Note: the PDK is modified. The flow below ran on ASAP7 with modified .lib files, in which the cells' delays, pin capacitances and power were randomly rescaled. The results are therefore not those of the original ASAP7. The other PDK files (.lef, .gds, wire RC) are unchanged.

### src/rtl/controle_elevador.sv
// controle_elevador
//   Sequencing controller for a 3-floor elevator (terreo=0, primeiro=1, segundo=2).
//   Cabin and landing calls are merged into one pending vector. The current
//   direction is served to completion before turning around (SCAN). The block
//   drives the motor and the door and tracks the current floor.
//
// Parameters
//   TRAVEL_CYCLES  clocks to move one floor (>=1)
//   DOOR_CYCLES    clocks the door stays open per stop (>=1)
//
// Ports
//   clk         system clock, rising edge
//   rst_n       asynchronous reset, active low
//   call_in     cabin calls, bit f = floor f, level sampled every cycle
//   call_out    landing calls, bit f = floor f, level sampled every cycle
//   andar       current floor code {A1,A0}: 00, 01, 10
//   motor_up    cabin moving up
//   motor_down  cabin moving down
//   door_open   door open at andar
//   pending     latched calls not yet served
module controle_elevador #(
    parameter int TRAVEL_CYCLES = 4,
    parameter int DOOR_CYCLES   = 3
) (
    input  logic       clk,
    input  logic       rst_n,
    input  logic [2:0] call_in,
    input  logic [2:0] call_out,
    output logic [1:0] andar,
    output logic       motor_up,
    output logic       motor_down,
    output logic       door_open,
    output logic [2:0] pending
);

    localparam int MAXC = (TRAVEL_CYCLES > DOOR_CYCLES) ? TRAVEL_CYCLES : DOOR_CYCLES;
    localparam int TW   = $clog2(MAXC + 1);

    localparam logic [TW-1:0] TRAVEL_LOAD = TW'(TRAVEL_CYCLES - 1);
    localparam logic [TW-1:0] DOOR_LOAD   = TW'(DOOR_CYCLES - 1);
    localparam logic [TW-1:0] ONE         = TW'(1);

    localparam logic DIR_UP   = 1'b1;
    localparam logic DIR_DOWN = 1'b0;

    typedef enum logic [1:0] {
        IDLE      = 2'd0,
        MOVE_UP   = 2'd1,
        MOVE_DOWN = 2'd2,
        DOOR_OPEN = 2'd3
    } state_t;

    state_t        state, state_nx;
    logic          dir, dir_nx;
    logic [TW-1:0] timer, timer_nx;
    logic [1:0]    andar_nx;
    logic [2:0]    pending_nx;

    logic [2:0]    req;
    logic [3:0]    req_x;        // req padded so a 2-bit floor code always indexes in range
    logic          hit_here;
    logic          calls_above;
    logic          calls_below;
    logic [1:0]    floor_up;
    logic [1:0]    floor_dn;

    // Every decision this cycle sees the latched calls plus the live inputs,
    // so a call arriving on the timer==0 cycle still stops the cabin.
    assign req      = pending | call_in | call_out;
    assign req_x    = {1'b0, req};
    assign hit_here = req_x[andar];
    assign floor_up = andar + 2'd1;
    assign floor_dn = andar - 2'd1;

    assign calls_above = (andar == 2'd0) ? (req[1] | req[2]) :
                         (andar == 2'd1) ? req[2] : 1'b0;
    assign calls_below = (andar == 2'd2) ? (req[1] | req[0]) :
                         (andar == 2'd1) ? req[0] : 1'b0;

    always_comb begin
        state_nx = state;
        dir_nx   = dir;
        timer_nx = timer;
        andar_nx = andar;

        case (state)
            IDLE: begin
                if (hit_here) begin
                    state_nx = DOOR_OPEN;
                    timer_nx = DOOR_LOAD;
                end else if ((dir == DIR_UP) ? calls_above : calls_below) begin
                    state_nx = (dir == DIR_UP) ? MOVE_UP : MOVE_DOWN;
                    timer_nx = TRAVEL_LOAD;
                end else if ((dir == DIR_UP) ? calls_below : calls_above) begin
                    dir_nx   = ~dir;
                    state_nx = (dir == DIR_UP) ? MOVE_DOWN : MOVE_UP;
                    timer_nx = TRAVEL_LOAD;
                end
            end

            MOVE_UP: begin
                if (timer != '0) begin
                    timer_nx = timer - ONE;
                end else begin
                    andar_nx = floor_up;
                    if (floor_up == 2'd2) dir_nx = DIR_DOWN;
                    if (req_x[floor_up]) begin
                        state_nx = DOOR_OPEN;
                        timer_nx = DOOR_LOAD;
                    end else if (floor_up == 2'd1 && req[2]) begin
                        timer_nx = TRAVEL_LOAD;
                    end else begin
                        state_nx = IDLE;
                        timer_nx = '0;
                    end
                end
            end

            MOVE_DOWN: begin
                if (timer != '0) begin
                    timer_nx = timer - ONE;
                end else begin
                    andar_nx = floor_dn;
                    if (floor_dn == 2'd0) dir_nx = DIR_UP;
                    if (req_x[floor_dn]) begin
                        state_nx = DOOR_OPEN;
                        timer_nx = DOOR_LOAD;
                    end else if (floor_dn == 2'd1 && req[0]) begin
                        timer_nx = TRAVEL_LOAD;
                    end else begin
                        state_nx = IDLE;
                        timer_nx = '0;
                    end
                end
            end

            DOOR_OPEN: begin
                // A fresh call for this floor holds the door for a full period.
                if (hit_here) begin
                    timer_nx = DOOR_LOAD;
                end else if (timer == '0) begin
                    state_nx = IDLE;
                end else begin
                    timer_nx = timer - ONE;
                end
            end

            default: begin
                state_nx = IDLE;
                timer_nx = '0;
            end
        endcase

        // Calls for the floor where the door is (or is about to be) open are absorbed.
        pending_nx = req;
        if (state_nx == DOOR_OPEN) pending_nx = req & ~(3'b001 << andar_nx);
    end

    always_ff @(posedge clk or negedge rst_n) begin
        if (!rst_n) begin
            state      <= IDLE;
            dir        <= DIR_UP;
            timer      <= '0;
            andar      <= 2'd0;
            pending    <= 3'b000;
            motor_up   <= 1'b0;
            motor_down <= 1'b0;
            door_open  <= 1'b0;
        end else begin
            state      <= state_nx;
            dir        <= dir_nx;
            timer      <= timer_nx;
            andar      <= andar_nx;
            pending    <= pending_nx;
            motor_up   <= (state_nx == MOVE_UP);
            motor_down <= (state_nx == MOVE_DOWN);
            door_open  <= (state_nx == DOOR_OPEN);
        end
    end

endmodule

### config.mk
export PLATFORM = asap7
export DESIGN_NAME = controle_elevador
export DESIGN_NICKNAME = d
export VERILOG_FILES = /design/src/rtl/controle_elevador.sv
export SDC_FILE = /design/constraint.sdc
export NUM_CORES = 1
export LEC_CHECK = 0
export ABC_AREA = 1
export BUFFER_PORTS_ARGS = -buffer_cell BUFx2_ASAP7_75t_R
export CORE_AREA = 3 3 10.6 10.8
export CORNER = TC
export DETAILED_ROUTE_END_ITERATION = 8
export DIE_AREA = 0 0 13.6 13.8
export GPL_TIMING_DRIVEN = 0
export PLACE_DENSITY = 0.53
export RECOVER_POWER = 100
export SLEW_MARGIN = 25
export SYNTH_ARGS = -nofsm -noshare
export SYNTH_HDL_FRONTEND = slang
export SYNTH_SLANG_ARGS = --single-unit
export TC_NLDM_LIB_FILES = /design/modified/asap7sc7p5t_AO_RVT_TT_nldm_211120.lib /design/modified/asap7sc7p5t_INVBUF_RVT_TT_nldm_220122.lib /design/modified/asap7sc7p5t_OA_RVT_TT_nldm_211120.lib /design/modified/asap7sc7p5t_SIMPLE_RVT_TT_nldm_211120.lib /design/modified/asap7sc7p5t_SEQ_RVT_TT_nldm_220123.lib
### constraint.sdc
# times in ps, capacitances in fF
create_clock -name clk -period 520 [get_ports clk]
set_input_delay 52 -clock clk [delete_from_list [all_inputs] [get_ports clk]]
set_output_delay 52 -clock clk [all_outputs]
set_load 2 [all_outputs]
### asap7_excerpts/config.mk
# Excerpt of asap7/config.mk
# The design's config.mk overrides what is set with ?=.
export DONT_USE_CELLS          = *x1p*_ASAP7* *xp*_ASAP7*
export DONT_USE_CELLS          += SDF* ICG*
export IO_PLACER_H             ?= M4
export IO_PLACER_V             ?= M5
export PLACE_DENSITY ?= 0.60
export MIN_ROUTING_LAYER       ?= M2
export MIN_CLK_ROUTING_LAYER   ?= M4
export MAX_ROUTING_LAYER       ?= M7
### asap7_excerpts/tech.lef
# Excerpt of asap7/lef/asap7_tech_1x_201209.lef
LAYER M2
  TYPE ROUTING ;
  DIRECTION HORIZONTAL ;
  WIDTH 0.018 ;
  PITCH 0.045 0.036 ;
END M2
LAYER M3
  TYPE ROUTING ;
  DIRECTION VERTICAL ;
  PITCH 0.036 ;
  WIDTH 0.018 ;
END M3
LAYER M4
  TYPE ROUTING ;
  DIRECTION HORIZONTAL ;
  PITCH 0.048 ;
  WIDTH 0.024 ;
END M4
LAYER M5
  TYPE ROUTING ;
  DIRECTION VERTICAL ;
  PITCH 0.048 ;
  WIDTH 0.024 ;
END M5
LAYER M6
  TYPE ROUTING ;
  DIRECTION HORIZONTAL ;
  PITCH 0.064 ;
  WIDTH 0.032 ;
END M6
LAYER M7
  TYPE ROUTING ;
  DIRECTION VERTICAL ;
  PITCH 0.064 ;
  WIDTH 0.032 ;
  TYPE ROUTING ;
  DIRECTION VERTICAL ;
END M7
# Excerpt of asap7/lef/asap7sc7p5t_28_R_1x_220121a.lef
SITE asap7sc7p5t
  CLASS CORE ;
  SIZE 0.054 BY 0.270 ;
END asap7sc7p5t
### asap7_excerpts/setRC.tcl
# Excerpt of asap7/setRC.tcl
# Resistance in kohm and capacitance in fF, per um of wire. Final timing uses extracted values instead.
set_layer_rc -layer M2 -resistance 4.62311E-02 -capacitance 1.84542E-01
set_layer_rc -layer M3 -resistance 3.63251E-02 -capacitance 1.53955E-01
set_layer_rc -layer M4 -resistance 2.03083E-02 -capacitance 1.89434E-01
set_layer_rc -layer M5 -resistance 1.93005E-02 -capacitance 1.71593E-01
set_layer_rc -layer M6 -resistance 1.18619E-02 -capacitance 1.76146E-01
set_layer_rc -layer M7 -resistance 1.25311E-02 -capacitance 1.47030E-01
set_wire_rc -signal -resistance 3.23151E-02 -capacitance 1.73323E-01
set_wire_rc -clock -resistance 5.13971E-02 -capacitance 1.44549E-01
### asap7_excerpts/modified/cells.lib
/* Modified .lib (not the original ASAP7 values) */
/* An excerpt, not the whole library; the values are the modified ones that the flow read. It holds,
   for a selection of cell families, the type with the most total area after synthesis of the first
   run. It also covers part of the worst setup path after layout of the first run. Some of that
   path's arcs have their delay table, with only the index points near the path's slews and loads.
   Of an arc's conditions, only those that set its delay on the path are kept. Further tables are
   examples, with their first few index points only. Units and nominal conditions, the same in each
   file, are given once. Other cells, attributes and tables are omitted. */
/* /design/modified/asap7sc7p5t_AO_RVT_TT_nldm_211120.lib (modified) */
library (asap7sc7p5t_AO_RVT_TT_nldm_211120) {
  delay_model : table_lookup;
  capacitive_load_unit (1,ff);
  leakage_power_unit : "1pW";
  time_unit : "1ps";
  voltage_unit : "1V";
  nom_voltage : 0.7;
  lu_table_template (delay_template_7x7_x1) {
    variable_1 : input_net_transition;
    variable_2 : total_output_net_capacitance;
  }
  power_lut_template (power_template_7x7_x1) {
    variable_1 : input_transition_time;
    variable_2 : total_output_net_capacitance;
  }
  cell (AOI21x1_ASAP7_75t_R) {
    area : 0.11664;
    leakage_power () {
      value : 87.6017;
    }
    pin (Y) {
      direction : output;
      function : "(!A1 * !B) + (!A2 * !B)";
      timing () {
        related_pin : "B";
        timing_sense : negative_unate;
        timing_type : combinational;
        when : "(A1 * !A2)";
        cell_rise (delay_template_7x7_x1) {
          index_1 ("20, 40");
          index_2 ("1.44, 2.88, 5.76");
          values ( \
            "11.1123, 14.6129, 21.5888", \
            "14.4412, 18.6539, 25.7334" \
          );
        }
      }
      internal_power () {
        related_pin : "B";
        when : "(!A1 * !A2)";
        rise_power (power_template_7x7_x1) {
          index_1 ("5, 10");
          index_2 ("0.36, 0.72");
          values ( \
            "0.296779, 0.301397", \
            "0.290057, 0.295801" \
          );
        }
      }
    }
    pin (A1) {
      direction : input;
      capacitance : 0.934517;
    }
    pin (A2) {
      direction : input;
      capacitance : 0.809163;
    }
    pin (B) {
      direction : input;
      capacitance : 0.952871;
    }
  }
}
/* /design/modified/asap7sc7p5t_INVBUF_RVT_TT_nldm_220122.lib (modified) */
library (asap7sc7p5t_INVBUF_RVT_TT_nldm_211120) {
  lu_table_template (delay_template_7x7_x1) {
    variable_1 : input_net_transition;
    variable_2 : total_output_net_capacitance;
  }
  cell (BUFx6f_ASAP7_75t_R) {
    area : 0.1458;
    leakage_power () {
      value : 196.451;
    }
    pin (Y) {
      direction : output;
      function : "A";
      timing () {
        related_pin : "A";
        timing_sense : positive_unate;
        timing_type : combinational;
        cell_rise (delay_template_7x7_x1) {
          index_1 ("5, 10, 20");
          index_2 ("2.88, 5.76, 11.52");
          values ( \
            "9.69467, 11.2929, 14.0995", \
            "10.8371, 12.432, 15.2427", \
            "13.0188, 14.6073, 17.4062" \
          );
        }
      }
    }
    pin (A) {
      direction : input;
      capacitance : 0.950267;
    }
  }
  cell (INVx1_ASAP7_75t_R) {
    area : 0.04374;
    leakage_power () {
      value : 46.0429;
    }
    pin (Y) {
      direction : output;
      function : "!A";
    }
    pin (A) {
      direction : input;
      capacitance : 0.533138;
    }
  }
  cell (INVx6_ASAP7_75t_R) {
    area : 0.11664;
    pin (Y) {
      direction : output;
      function : "!A";
      timing () {
        related_pin : "A";
        timing_sense : negative_unate;
        timing_type : combinational;
        cell_rise (delay_template_7x7_x1) {
          index_1 ("40, 80, 160");
          index_2 ("5.76, 11.52");
          values ( \
            "13.2929, 18.1284", \
            "17.9182, 24.557", \
            "24.1337, 33.3218" \
          );
        }
      }
    }
    pin (A) {
      direction : input;
      capacitance : 2.9949;
    }
  }
}
/* /design/modified/asap7sc7p5t_OA_RVT_TT_nldm_211120.lib (modified) */
library (asap7sc7p5t_OA_RVT_TT_nldm_211120) {
  lu_table_template (delay_template_7x7_x1) {
    variable_1 : input_net_transition;
    variable_2 : total_output_net_capacitance;
  }
  cell (OAI21x1_ASAP7_75t_R) {
    area : 0.11664;
    leakage_power () {
      value : 75.6459;
    }
    pin (Y) {
      direction : output;
      function : "(!A1 * !A2) + (!B)";
      timing () {
        related_pin : "A2";
        timing_sense : negative_unate;
        timing_type : combinational;
        cell_fall (delay_template_7x7_x1) {
          index_1 ("20, 40, 80, 160");
          index_2 ("1.44, 2.88, 5.76");
          values ( \
            "10.5285, 13.9249, 20.3224", \
            "13.21, 17.1409, 24.1025", \
            "16.964, 21.9054, 30.1682", \
            "21.685, 28.427, 39.1306" \
          );
        }
      }
    }
    pin (A1) {
      direction : input;
      capacitance : 0.956664;
    }
    pin (A2) {
      direction : input;
      capacitance : 0.819147;
    }
    pin (B) {
      direction : input;
      capacitance : 1.07559;
    }
  }
}
/* /design/modified/asap7sc7p5t_SIMPLE_RVT_TT_nldm_211120.lib (modified) */
library (asap7sc7p5t_SIMPLE_RVT_TT_nldm_211120) {
  lu_table_template (delay_template_7x7_x1) {
    variable_1 : input_net_transition;
    variable_2 : total_output_net_capacitance;
  }
  power_lut_template (power_template_7x7_x1) {
    variable_1 : input_transition_time;
    variable_2 : total_output_net_capacitance;
  }
  cell (AND2x2_ASAP7_75t_R) {
    area : 0.08748;
    leakage_power () {
      value : 64.408;
    }
    pin (Y) {
      direction : output;
      function : "(A * B)";
      timing () {
        related_pin : "A";
        timing_sense : positive_unate;
        timing_type : combinational;
        cell_rise (delay_template_7x7_x1) {
          index_1 ("5, 10, 20");
          index_2 ("1.44, 2.88, 5.76");
          values ( \
            "15.1086, 17.8946, 22.7351", \
            "16.0504, 18.828, 23.6871", \
            "17.8454, 20.6182, 25.4649" \
          );
        }
      }
    }
    pin (A) {
      direction : input;
      capacitance : 0.468826;
    }
    pin (B) {
      direction : input;
      capacitance : 0.510532;
    }
  }
  cell (NAND2x1_ASAP7_75t_R) {
    area : 0.08748;
    leakage_power () {
      value : 38.3189;
    }
    pin (Y) {
      direction : output;
      function : "(!A) + (!B)";
      timing () {
        related_pin : "B";
        timing_sense : negative_unate;
        timing_type : combinational;
        cell_fall (delay_template_7x7_x1) {
          index_1 ("5, 10, 20, 40, 80");
          index_2 ("0.72, 1.44, 2.88");
          values ( \
            "4.30472, 5.71545, 8.46199", \
            "5.37486, 6.78117, 9.51357", \
            "6.74243, 8.65181, 11.7122", \
            "8.51644, 11.1535, 15.2903", \
            "10.5475, 14.116, 19.8135" \
          );
        }
      }
      internal_power () {
        related_pin : "B";
        rise_power (power_template_7x7_x1) {
          index_1 ("5, 10");
          index_2 ("0.72, 1.44, 2.88");
          values ( \
            "0.228796, 0.237897, 0.245269", \
            "0.219795, 0.226926, 0.235174" \
          );
        }
      }
    }
    pin (A) {
      direction : input;
      capacitance : 0.851557;
    }
    pin (B) {
      direction : input;
      capacitance : 0.851685;
    }
  }
  cell (NOR2x1_ASAP7_75t_R) {
    area : 0.08748;
    leakage_power () {
      value : 54.9821;
    }
    pin (Y) {
      direction : output;
      function : "(!A * !B)";
      timing () {
        related_pin : "A";
        timing_sense : negative_unate;
        timing_type : combinational;
        cell_rise (delay_template_7x7_x1) {
          index_1 ("5, 10, 20");
          index_2 ("0.72, 1.44");
          values ( \
            "10.7305, 13.9744", \
            "12.469, 15.7384", \
            "15.2291, 18.8672" \
          );
        }
      }
    }
    pin (A) {
      direction : input;
      capacitance : 1.01137;
    }
    pin (B) {
      direction : input;
      capacitance : 1.02735;
    }
  }
  cell (TIEHIx1_ASAP7_75t_R) {
    area : 0.04374;
    leakage_power () {
      value : 0.534868;
    }
    pin (H) {
      direction : output;
      function : "1";
    }
  }
  cell (XOR2x2_ASAP7_75t_R) {
    area : 0.16038;
    leakage_power () {
      value : 105.29;
    }
    pin (Y) {
      direction : output;
      function : "(A * !B) + (!A * B)";
      timing () {
        related_pin : "A";
        timing_sense : positive_unate;
        timing_type : combinational;
        when : "!B";
        cell_rise (delay_template_7x7_x1) {
          index_1 ("5, 10, 20");
          index_2 ("1.44, 2.88, 5.76");
          values ( \
            "19.4857, 22.7904, 28.4541", \
            "20.5062, 23.8086, 29.4722", \
            "22.3982, 25.6853, 31.3291" \
          );
        }
      }
    }
    pin (A) {
      direction : input;
      capacitance : 0.764295;
    }
    pin (B) {
      direction : input;
      capacitance : 0.806786;
    }
  }
}
/* /design/modified/asap7sc7p5t_SEQ_RVT_TT_nldm_220123.lib (modified) */
library (asap7sc7p5t_SEQ_RVT_TT_nldm_220123) {
  lu_table_template (delay_template_7x7) {
    variable_1 : input_net_transition;
    variable_2 : total_output_net_capacitance;
  }
  power_lut_template (passive_power_template_7x1) {
    variable_1 : input_transition_time;
  }
  cell (DFFASRHQNx1_ASAP7_75t_R) {
    area : 0.37908;
    leakage_power () {
      value : 190.446;
    }
    pin (QN) {
      direction : output;
      function : "IQN";
      timing () {
        related_pin : "CLK";
        timing_sense : non_unate;
        timing_type : rising_edge;
        cell_fall (delay_template_7x7) {
          index_1 ("10, 20");
          index_2 ("5.76, 11.52");
          values ( \
            "60.9571, 76.9556", \
            "63.4459, 79.4457" \
          );
        }
      }
    }
    pin (CLK) {
      direction : input;
      capacitance : 0.421238;
      internal_power () {
        when : "(!D * !RESETN * !SETN * !QN)";
        rise_power (passive_power_template_7x1) {
          index_1 ("5, 10, 20");
          values ( \
            "0.304396, 0.301083, 0.29552" \
          );
        }
      }
    }
    pin (D) {
      direction : input;
      capacitance : 0.511128;
    }
    pin (RESETN) {
      direction : input;
      capacitance : 0.673209;
    }
    pin (SETN) {
      direction : input;
      capacitance : 0.9823;
    }
    ff (IQN,IQNN) {
      clear : "!SETN";
      clocked_on : "CLK";
      next_state : "!D";
      preset : "!RESETN";
    }
  }
}
The following results are with the modified .lib, not the original.
# Word level (Yosys, flattened, before mapping)
# Index checks and enable logic that the tools add are counted.
[classes]
addsub = 3
magnitude_cmp = 3
eq_ne = 20
n_shift = 1
muxes = 50
bitwise = 7
n_reduce_logical = 10
[op_table]
columns = ["operator", "n"]
rows = [
  ["$mux W2", 19],
  ["$mux W3", 8],
  ["$mux W1", 16],
  ["$ne A2 B2 Y1 const B", 7],
  ["$eq A2 B2 Y1 const B", 6],
  ["$pmux W3 S4", 1],
  ["$eq A2 B1 Y1 const B", 5],
  ["$lt A2 B3 Y1 const B", 3],
  ["$pmux W2 S4", 1],
  ["$reduce_and A8 Y1", 1],
  ["$bmux W1 S2", 3],
  ["$logic_not A2 Y1", 3],
  ["$or A3 B3 Y3", 2],
  ["$reduce_bool A3 Y1", 2],
  ["$ne A4 B4 Y1 const B", 1],
  ["$pmux W2 S2", 1],
  ["$and A3 B3 Y3", 1],
  ["$logic_not A3 Y1", 1],
  ["$ne A3 B3 Y1 const B", 1],
  ["$not A3 Y3", 1],
  ["$pmux W1 S3", 1],
  ["$shl A1 B2 Y3 const A", 1],
  ["$sub A3 B1 Y3 const B", 1],
  ["$add A2 B1 Y2 const B", 1],
  ["5 further kinds", 7],
]
[totals]
reg_bits = 14
output_inout_bits = 8

# Logic depth before layout (Yosys ltp)
# Gate-level depths: netlist of the first run.
[logic_depth]
word_depth = 11
depth_mapped = 13
depth_no_buf = 12

# Worst setup path after synthesis of the first run
# No wires, ideal clock.
[synth_timing]
path_type = "register -> register"
from = "register andar[1]"
to = "register timer[1]"
arrival_time_ps = 181.3
required_ps = 506.5
path_slack_ps = 325.3
stages_incl_launch_ff = 13
path_buffers = 0
period_less_slack_ps = 194.7
cell_sequence = "DFFASRHQNx1 > INVx6 > NAND2x1 > NAND2x2 > INVx3 > AOI21x1 > NAND2x1 > NAND3x1 > INVx1 > AOI21x1 > INVx2 > NAND2x1 > AND2x4"
[synth_between]
elab_chain_cells = 7
word_cells_on_any_way = 34
[synth_rtl]
columns = ["item", "line", "rtl"]
rows = [
  ["start, declared", "29", "output logic [1:0] andar,"],
  ["start signal, assigned", "173", "andar <= andar_nx;"],
  ["$sub A2 B1 Y2, or another cell as far along", "73", "assign floor_dn = andar - 2'd1;"],
  ["$eq A2 B1 Y1, or another cell as far along", "128", "end else if (floor_dn == 2'd1 && req[0]) begin"],
  ["$logic_and A1 B1 Y1, or another cell as far along", "128", ""],
  ["$mux W2, or another cell as far along", "128", ""],
  ["$mux W2, or another cell as far along", "125", "if (req_x[floor_dn]) begin"],
  ["$mux W3, on equally long branches", "120, 102, 88", ""],
  ["$pmux W3 S4", "86", "case (state)"],
  ["end signal, assigned", "172", "timer <= timer_nx;"],
  ["end, declared", "55", "logic [TW-1:0] timer, timer_nx;"],
]
# Several ways; a longest one is shown, not always the timed one. The select of a mux whose other input is x is not followed.
# A chain may end at the register's enable or synchronous reset.

# Worst setup path after layout of the first run
[layout_timing]
from = "register andar[1]"
to = "register pending[1]"
[layout_between]
elab_chain_cells = 10
word_cells_on_any_way = 40
[layout_rtl]
columns = ["item", "line", "rtl"]
rows = [
  ["$eq A2 B1 Y1", "76, 78", ""],
  ["$mux W1, on equally long branches", "76, 78", ""],
  ["$mux W1, on equally long branches", "75, 77", ""],
  ["$mux W1", "94", "end else if ((dir == DIR_UP) ? calls_below : calls_above) begin"],
  ["$mux W2", "94", ""],
  ["$mux W2", "91", "end else if ((dir == DIR_UP) ? calls_above : calls_below) begin"],
  ["$mux W2", "88", "if (hit_here) begin"],
  ["$pmux W2 S4", "86", ""],
  ["$eq A2 B2 Y1", "156", "if (state_nx == DOOR_OPEN) pending_nx = req & ~(3'b001 << andar_nx);"],
  ["$mux W3 (*)", "156", ""],
  ["via pending_nx[1]", "57", "logic [2:0] pending_nx;"],
  ["end signal, assigned", "174", "pending <= pending_nx;"],
  ["end, declared", "33", "output logic [2:0] pending"],
]
# Mark *: on every way through the listed nets, which the timed path passes. The rest lies on a longest branch. The select of a mux whose other input is x is not followed.

# The excerpt's cells in the synthesized netlist of the first run
[synth_cells_by_type]
columns = ["cell_type", "n", "total_area_um2"]
rows = [
  ["DFFASRHQNx1", 14, 5.307],
  ["NAND2x1", 28, 2.449],
  ["AOI21x1", 17, 1.983],
  ["INVx1", 33, 1.443],
  ["OAI21x1", 7, 0.816],
  ["AND2x2", 6, 0.525],
  ["NOR2x1", 4, 0.350],
  ["INVx6", 2, 0.233],
  ["XOR2x2", 1, 0.160],
  ["BUFx6f", 1, 0.146],
  ["TIEHIx1", 1, 0.044],
  ["types not in the excerpt (17)", 42, 6.124],
  ["total", 156, 19.581],
]

# Cell delays on the worst setup path of the routed design of the first run
# Loads are pin plus wire capacitance. Wire resistance can move a delay away from a plain table lookup.
[layout_launch]
path_type = "register -> register"
launch_clk_at_ps = 27.2
[layout_arcs]
columns = ["cell_type", "pins", "edge_in_out", "input_wire_delay_ps", "input_slew_ps", "load_cap_fF", "arc_delay_ps", "t_out_ps"]
rows = [
  ["DFFASRHQNx1", "CLK -> QN", "rise -> fall", 0.0, 18.3, 6.69, 65.4, 92.6],
  ["INVx6", "A -> Y", "fall -> rise", 0.4, 47.7, 3.46, 12.0, 105.0],
  ["NAND2x1", "B -> Y", "rise -> fall", 0.3, 13.4, 1.65, 7.8, 113.1],
  ["NAND2x1", "A -> Y", "fall -> rise", 0.1, 11.0, 3.46, 15.4, 128.7],
  ["INVx1", "A -> Y", "rise -> fall", 0.4, 25.0, 3.79, 17.8, 146.9],
  ["AOI21x1", "B -> Y", "fall -> rise", 0.2, 24.2, 3.14, 15.9, 162.9],
  ["NAND2x1", "B -> Y", "rise -> fall", 0.5, 22.6, 2.11, 10.4, 173.8],
  ["NAND2x1", "B -> Y", "fall -> rise", 0.2, 13.6, 1.03, 8.3, 182.3],
  ["NAND2x1", "B -> Y", "rise -> fall", 0.1, 11.4, 1.36, 6.8, 189.2],
  ["NAND3x1", "C -> Y", "fall -> rise", 0.2, 8.4, 8.25, 29.8, 219.2],
  ["OAI21x1", "A2 -> Y", "rise -> fall", 0.6, 57.5, 1.75, 15.7, 235.6],
  ["NAND2x2", "A -> Y", "fall -> rise", 0.2, 18.0, 0.70, 8.8, 244.6],
]
[layout_path_end]
arrival_time_ps = 244.6
required_ps = 534.8
path_slack_ps = 290.2

The following results are with the modified .lib, not the original.
==> key figures, run 1 <==
Synth
  • Register area share after synthesis: 27.1%
  • Flops & latches, synth: 14
  • Cell variety after synth: 28
  • Avg Cell Area, Syn: 0.126 um2
  • Yosys warning total: 1
  • Synthesized area: 19.6 um2
  • Post-Syn Instances: 156

Clock network
  • Number of buffers created by CTS: 3
  • Worst skew pair latency: 27 ps
  • CTS Sinks: 14
  • CTS root buffer: BUFx2
  • Hold Buf Count CTS: 0
  • Clock buffer depth: 2
  • Post_cts resized: 0
  • Number of setup buffers added after CTS: 0
  • CTS HTree Levels: 1
  • CTS tree: built
  • Clk slew on worst S/H paths: 18 ps

Global route
  • Largest net degree at the start of global routing: 15
  • GRT Util Overall: 2.57%
  • Vias in the first global route: 1248
  • GRT overflow: 0
  • Global-route wire length before repair: 617 um

Status
  • Status: complete, no violations

Drt
  • DRT Wirelength: 377 um
  • DR WL M3: 191 um
  • Drt drc: 0
  • Final ANT Viol Nets: 0
  • M2 wire length: 141 um
  • Via density: 5.13
  • DR vias: 1252
  • Routed WL per cell: 1.55 um
  • Iteration-0 DRC Markers: 24
  • Initial DRT Pass Iterations: 3
  • Routed wl M4: 29 um

Power
  • Cell Pwr Density: 13000 nW/um2
  • IR drop worst, VDD: 1.70 mV
  • Static Leak: 0.00889 uW

Layout
  • Final Non-Filler Cells: 244
  • Fillers: 308
  • Fraction of layout cells with a size suffix above 1: 23.4%
  • Area grow syn2layout: 16.9%
  • N_diodes: 0
  • Nets@finish: 197

Flow run
  • Max-Cap Viols: 0

Critical path
  • Critical path peak fanout: 6
  • Cell mode on critical path: NAND2x1
  • Worst path required time: 535 ps
  • Critical-path cell list: INVx6 > NAND2x1 > NAND2x1 > INVx1 > AOI21x1 > NAND2x1 > NAND2x1 > NAND2x1 > NAND3x1 > OAI21x1 > NAND2x2
  • Slowest cell on crit path: DFFASRHQNx1
  • CP endpoint kind: flip-flop
  • Startpoint types: flip-flop
  • Crit Path Class: reg -> reg
  • Crit path largest cell delay: 65 ps
  • Crit path DAT: 245 ps

Floorplanning
  • Die Width: 13.6 um
  • Core area: 57.2 um2
  • Die area: 188 um2
  • DIE HEIGHT: 13.8 um
  • I/O pins: 16
  • Initial Util: 34.3%
  • # rows: 28

STA
  • Slew @ Worst Pin: 57.6 ps
  • Clock Skew: 1.98 ps
  • Fin crit period: 230 ps
  • Final Hold Fails: 0
  • Final Setup Violations: 0
  • RSZ-0062 raised after global routing: false
  • Relative slew margins: 82.0%
  • Crit share post-route: 44.2%
  • Slew Limit Fails: 0
  • Setup TNS: 0 ps
  • Fmax: 4350 MHz

Worst hold path
  • Worst hold path class: in -> async

Place
  • Placed cell count: 240
  • PortBufs: 15
  • Dpl hpwl: 324 um
  • Placer Congestion: 0.495
==> state kept, by name, indices dropped and copies added (netlist names) <==
name / count
pending: 3
timer: 3
andar: 2
state: 2
dir: 1
door_open: 1
motor_down: 1
motor_up: 1
==> metrics by stage <==
stage | total power, uW | util [%] | area (um2) | hold slack, ps | setup slack [ps]
after floorplan | 256 | - | 20.1 | 32.3 | 325
after global placement | 284 | 40.0 | 22.9 | 45.5 | 315
after detailed placement | 286 | 40.0 | 22.9 | 46.2 | 314
after CTS | 309 | 40.6 | 23.2 | 23.2 | 310
after global routing | 314 | 40.1 | 22.9 | 23.7 | 280
final | 299 | 40.1 | 22.9 | 23.8 | 290
==> logic make-up after synthesis <==
| family | after synthesis | synth area share, % |
|---|---|---|
| xor gates and xnor gates | 1 | 0.819 |
| AOI/OAI and AO/OA | 39 | 25.0 |
| buffers and inverters | 43 | 12.1 |
| DFF | 14 | 27.1 |
| other | 1 | 0.223 |
| and+or+nand+nor | 58 | 34.7 |
==> cell type report <==
| cell class | instances | area (um2) | area share [%] |
|---|---|---|---|
| buffer | 3 | 0.233 | 1.02 |
| clock buffer | 4 | 0.335 | 1.46 |
| inverter | 40 | 2.01 | 8.79 |
| multi-input combinational | 98 | 11.7 | 51.0 |
| sequential | 14 | 5.31 | 23.2 |
| tap | 56 | 1.63 | 7.13 |
| tie | 14 | 0.612 | 2.68 |
| timing repair buffer | 15 | 1.09 | 4.78 |
==> layout by cell type, fill, tap and decap left out, drive strengths merged, types with 4 or more instances in the layout <==
master and n:
AND2 7, TIEHI 14, BUF 22, OAI21 7, AO21 5, INV 40, NAND2 31, NAND3 15
DFFASRHQN 14, AOI21 17, NOR2 4
==> worst paths after layout <==
kind	start	to	slack, ps	cells past startpoint
max	andar[1]	pending[1]	290	11
min	rst_n	timer[2]	24	1
max reg2reg	andar[1]	pending[1]	290	11
min reg2reg	timer[2]	timer[2]	46	1
max in group asynchronous	rst_n	dir	472	1
min in group clk	timer[2]	timer[2]	46	1
==> power by group <==
part / leakage [uW] / switching [uW] / total [uW] / internal [uW]
sequential: 0.00164 / 11.9 / 69.6 / 57.7
combinational: 0.00708 / 116 / 206 / 90.7
clock: 0.000164 / 10.6 / 22.6 / 12.0
total: 0.00889 / 138 / 299 / 160
==> cell usage after synthesis, drive strengths merged <==
| cell type | count | share of area (%) |
|---|---|---|
| XOR2 | 1 | 0.82 |
| AOI21 | 17 | 10 |
| AOI211 | 1 | 0.89 |
| AOI22 | 3 | 2.2 |
| NAND3 | 15 | 14 |
| TIEHI | 1 | 0.22 |
| AND2 | 7 | 3.4 |
| AND3 | 1 | 0.45 |
| AO31 | 2 | 2.4 |
| INV | 40 | 11 |
| OA21 | 2 | 1.0 |
| BUF | 3 | 1.6 |
| OAI21 | 7 | 4.2 |
| AO21 | 5 | 2.2 |
| OA22 | 1 | 0.74 |
| DFFASRHQN | 14 | 27 |
| NOR2 | 4 | 1.8 |
| NAND2 | 31 | 15 |
| AO211 | 1 | 1.2 |
==> metal layers <==
metal  GRT usage, %  vias to the layer above  part of all wire, %
M2             5.04                      670                   37
M6                0                        0                    0
M4             1.41                       15                  7.7
M7                0                        -                    0
M3             5.20                       31                   51
M1                -                      534                    -
M5            0.824                        2                  3.7
==> worst max-delay path, delay by kind of cell (launching register included) <==
kind / cells / cell delay [ps]
AND/OR/NAND/NOR: 7 / 87
flip-flops: 1 / 65
AO/OA/AOI/OAI: 2 / 32
buffers and inverters: 2 / 30
Power figures use the tool's default switching activity.
==> run 2: changes to the inputs <==
Settings changed: PLACE_DENSITY 0.53 to 0.55.
Clock period 520 ps to 190 ps, I/O delays scaled along.
The following results are with the modified .lib, not the original.
==> run 2 against run 1 <==
Critical path depth rose by 1. Clock power rose to 2.8 times the previous value. Design area rose by 8.5%. First-iteration DRC count rose by 29%. Sequential power rose to 2.6 times the previous value. Global-route usage rose by 0.15 points. Maximum frequency rose by 23%.
==> key figures, run 2 (same netlist as run 1, synthesis figures left out) <==
STA
  • Fin crit period: 187 ps (-42.6 ps)
  • Slew Limit Fails: 0 (unchanged)
  • Clock Skew: 1.91 ps (-0.0706 ps)
  • PnR worst setup slack: 2.82 ps (-287 ps)
  • RSZ-0062 raised after global routing: true
  • Relative slew margins: 85.6% (+3.6 points)
  • Final Setup Violations: 0 (unchanged)
  • Final Hold Fails: 0 (unchanged)
  • Slew @ Worst Pin: 46.0 ps (-11.6 ps)
  • Fmax: 5340 MHz (+23%)
  • Crit share post-route: 98.5% (+54 points)

Drt
  • Final ANT Viol Nets: 0 (unchanged)
  • M2 wire length: 156 um (+11%)
  • DR top layer: M5
  • Routed wl M4: 38 um (+31%)
  • Initial DRT Pass Iterations: 2 (-1)
  • Iteration-0 DRC Markers: 31 (+29%)
  • DR WL M3: 200 um (+4.7%)
  • Routed WL per cell: 1.57 um (+1.3%)
  • Drt drc: 0 (unchanged)
  • Via density: 5.35 (+4.3%)
  • DRT Wirelength: 407 um (+8.0%)
  • DR vias: 1392 (+11%)

Layout
  • Commonest non-fill, non-tap cell in the layout: INVx1
  • Most frequent cells in the layout: INVx1, NAND2x1, BUFx2
  • Fraction of layout cells with a size suffix above 1: 32.8% (+9.4 points)
  • Area grow syn2layout: 26.8%
  • Nets@finish: 213 (+8.1%)
  • Largest registers: pending x3, timer x3
  • Fin util: 43.4% (+3.4 points)
  • N_diodes: 0 (unchanged)

Critical path
  • Crit Path Class: reg -> reg
  • Worst Reg-to-Reg Cells: 12 (+1)
  • R2R Setup Slk: 3 ps (-287 ps)
  • Worst r2r dst: motor_up
  • R2r startpoint: andar[0]
  • Cell mode on critical path: NAND2x1
  • Worst path required time: 205 ps (-330 ps)
  • CP endpoint kind: flip-flop
  • Critical-path cell list: BUFx6f > BUFx6f > NAND2x2 > NAND2x2 > INVx3 > AOI21x1 > NAND2x1 > NAND2x1 > NAND2x1 > NAND3x2 > INVx6 > AND2x2
  • Slowest cell on crit path: DFFASRHQNx1
  • Crit path largest cell delay: 44 ps (-21 ps)
  • Startpoint types: flip-flop
  • Worst Setup SP: andar[0]
  • Crit path DAT: 202 ps (-42 ps)
  • Critical path peak fanout: 6 (unchanged)

Power
  • Cell Pwr Density: 37400 nW/um2 (+190%)
  • IR drop worst, VDD: 5.85 mV (+250%)
  • Combinational Power Share: 73.5% (+4.4 points)
  • Clock power share: 6.7% (-0.9 points)
  • Static Leak: 0.0103 uW (+16%)
  • Pint: 524 uW (+230%)
  • NetSw: 404 uW (+190%)
  • Sequential power share: 19.8% (-3.5 points)
  • Sw Ratio: 43.5% (-2.7 points)

Place
  • Placer Congestion: 0.499 (+0.65%)
  • PortBufs: 15 (unchanged)
  • Worst slack, placed: -7.74 ps (-322 ps)
  • Dpl hpwl: 320 um (-1.4%)

Clock network
  • CTS tree: built
  • Number of buffers created by CTS: 3 (unchanged)
  • CTS HTree Levels: 1 (unchanged)
  • Clk slew on worst S/H paths: 18 ps (about the same)
  • CTS root buffer: BUFx2
  • CTS Sinks: 14 (unchanged)
  • Clock buffer depth: 2 (unchanged)
  • Worst skew pair latency: 28 ps (about the same)

Floorplanning
  • # rows: 28 (unchanged)
  • Die Width: 13.6 um (unchanged)
  • Die area: 188 um2 (unchanged)
  • Initial Util: 34.3% (unchanged)
  • Core area: 57.2 um2 (unchanged)
  • DIE HEIGHT: 13.8 um (unchanged)
  • I/O pins: 16 (unchanged)

Flow run
  • Max-Cap Viols: 0 (unchanged)

Global route
  • Global-route wire length before repair: 651 um (+5.5%)
  • GRT Util Overall: 2.71% (+0.15 points)
  • Largest net degree at the start of global routing: 12 (-3)
  • GRT overflow: 0 (unchanged)
  • Vias in the first global route: 1326 (+6.3%)

Worst hold path
  • Worst hold path class: in -> async

Status
  • Status: complete, no violations
-- run 2: cell count changes in the layout (fill, tap and decap cells not counted) --
cell and delta:
NAND2x2 +2, NAND3x2 +1, NAND3x1 -1, INVx2 +1, BUFx3 +9, INVx1 -4
NAND2x1 -2, BUFx6f +4, INVx3 +3, BUFx2 +3
-- run 2: critical path, delay by kind of cell (launching register included) --
kind	cells	cell delay, ps
AO/OA/AOI/OAI	1	9
flip-flops	1	44
buffers and inverters	4	45
AND/OR/NAND/NOR	7	73
-- run 2: repair_timing --
action | CTS | global route
setup endpoints to repair | 6 | 6
resized for setup | 0 | 3
pin swaps | 2 | 7
hold endpoints to repair | 14 | 0
setup buffers | 6 | 7
hold buffers | 3 | 0
-- run 2: layout make-up --
cell class / instances / area [um2]
fillers: 312 / 32.3
multi-input cells: 98 / 11.9
flip-flops and latches: 14 / 5.31
repair buffers: 31 / 2.61
inverters: 40 / 2.11
well taps: 56 / 1.63
tie cells: 14 / 0.612
clock buffers: 4 / 0.335
plain buffers: 3 / 0.306
-- run 2: worst max-delay path by stage --
stage | end | slack [ps] | cells after the start
after floorplan | timer[1] | -0.7 | 12
after global placement | timer[1] | -8 | 12
after detailed placement | pending[0] | -8 | 11
after CTS | motor_up | 0.7 | 8
after global routing | motor_up | -6 | 12
final | motor_up | 3 | 12
-- run 2: per-stage QoR --
| step | instances | hold slack [ps] | setup TNS (ps) | cell area [um2] | total power [uW] |
|---|---|---|---|---|---|
| floorplan | 169 | -0.734 | -0.678 | 20.2 | 706 |
| global placement | 240 | 24.4 | -30.2 | 22.9 | 784 |
| detailed placement | 240 | 24.1 | -32.5 | 22.9 | 787 |
| CTS | 253 | 7.55 | 0 | 24.1 | 890 |
| global route | 260 | 6.83 | -41.5 | 24.8 | 972 |
| finish | 260 | 7.42 | 0 | 24.8 | 928 |
-- run 2: power groups by stage --
stage | sequential [uW] | combinational, uW | clock, uW
global placement | 193 | 591 | 0
global route | 186 | 718 | 67.6
finish | 184 | 682 | 62.4
CTS | 184 | 642 | 64.2
detailed placement | 194 | 593 | 0
floorplan | 191 | 515 | 0
-- run 2: per-layer routing --
layer / up-vias / track usage [%]
M5: 0 / 0.845
M4: 15 / 1.77
M6: 0 / 0
M7: - / 0
M3: 37 / 5.04
M2: 775 / 5.64
M1: 565 / -
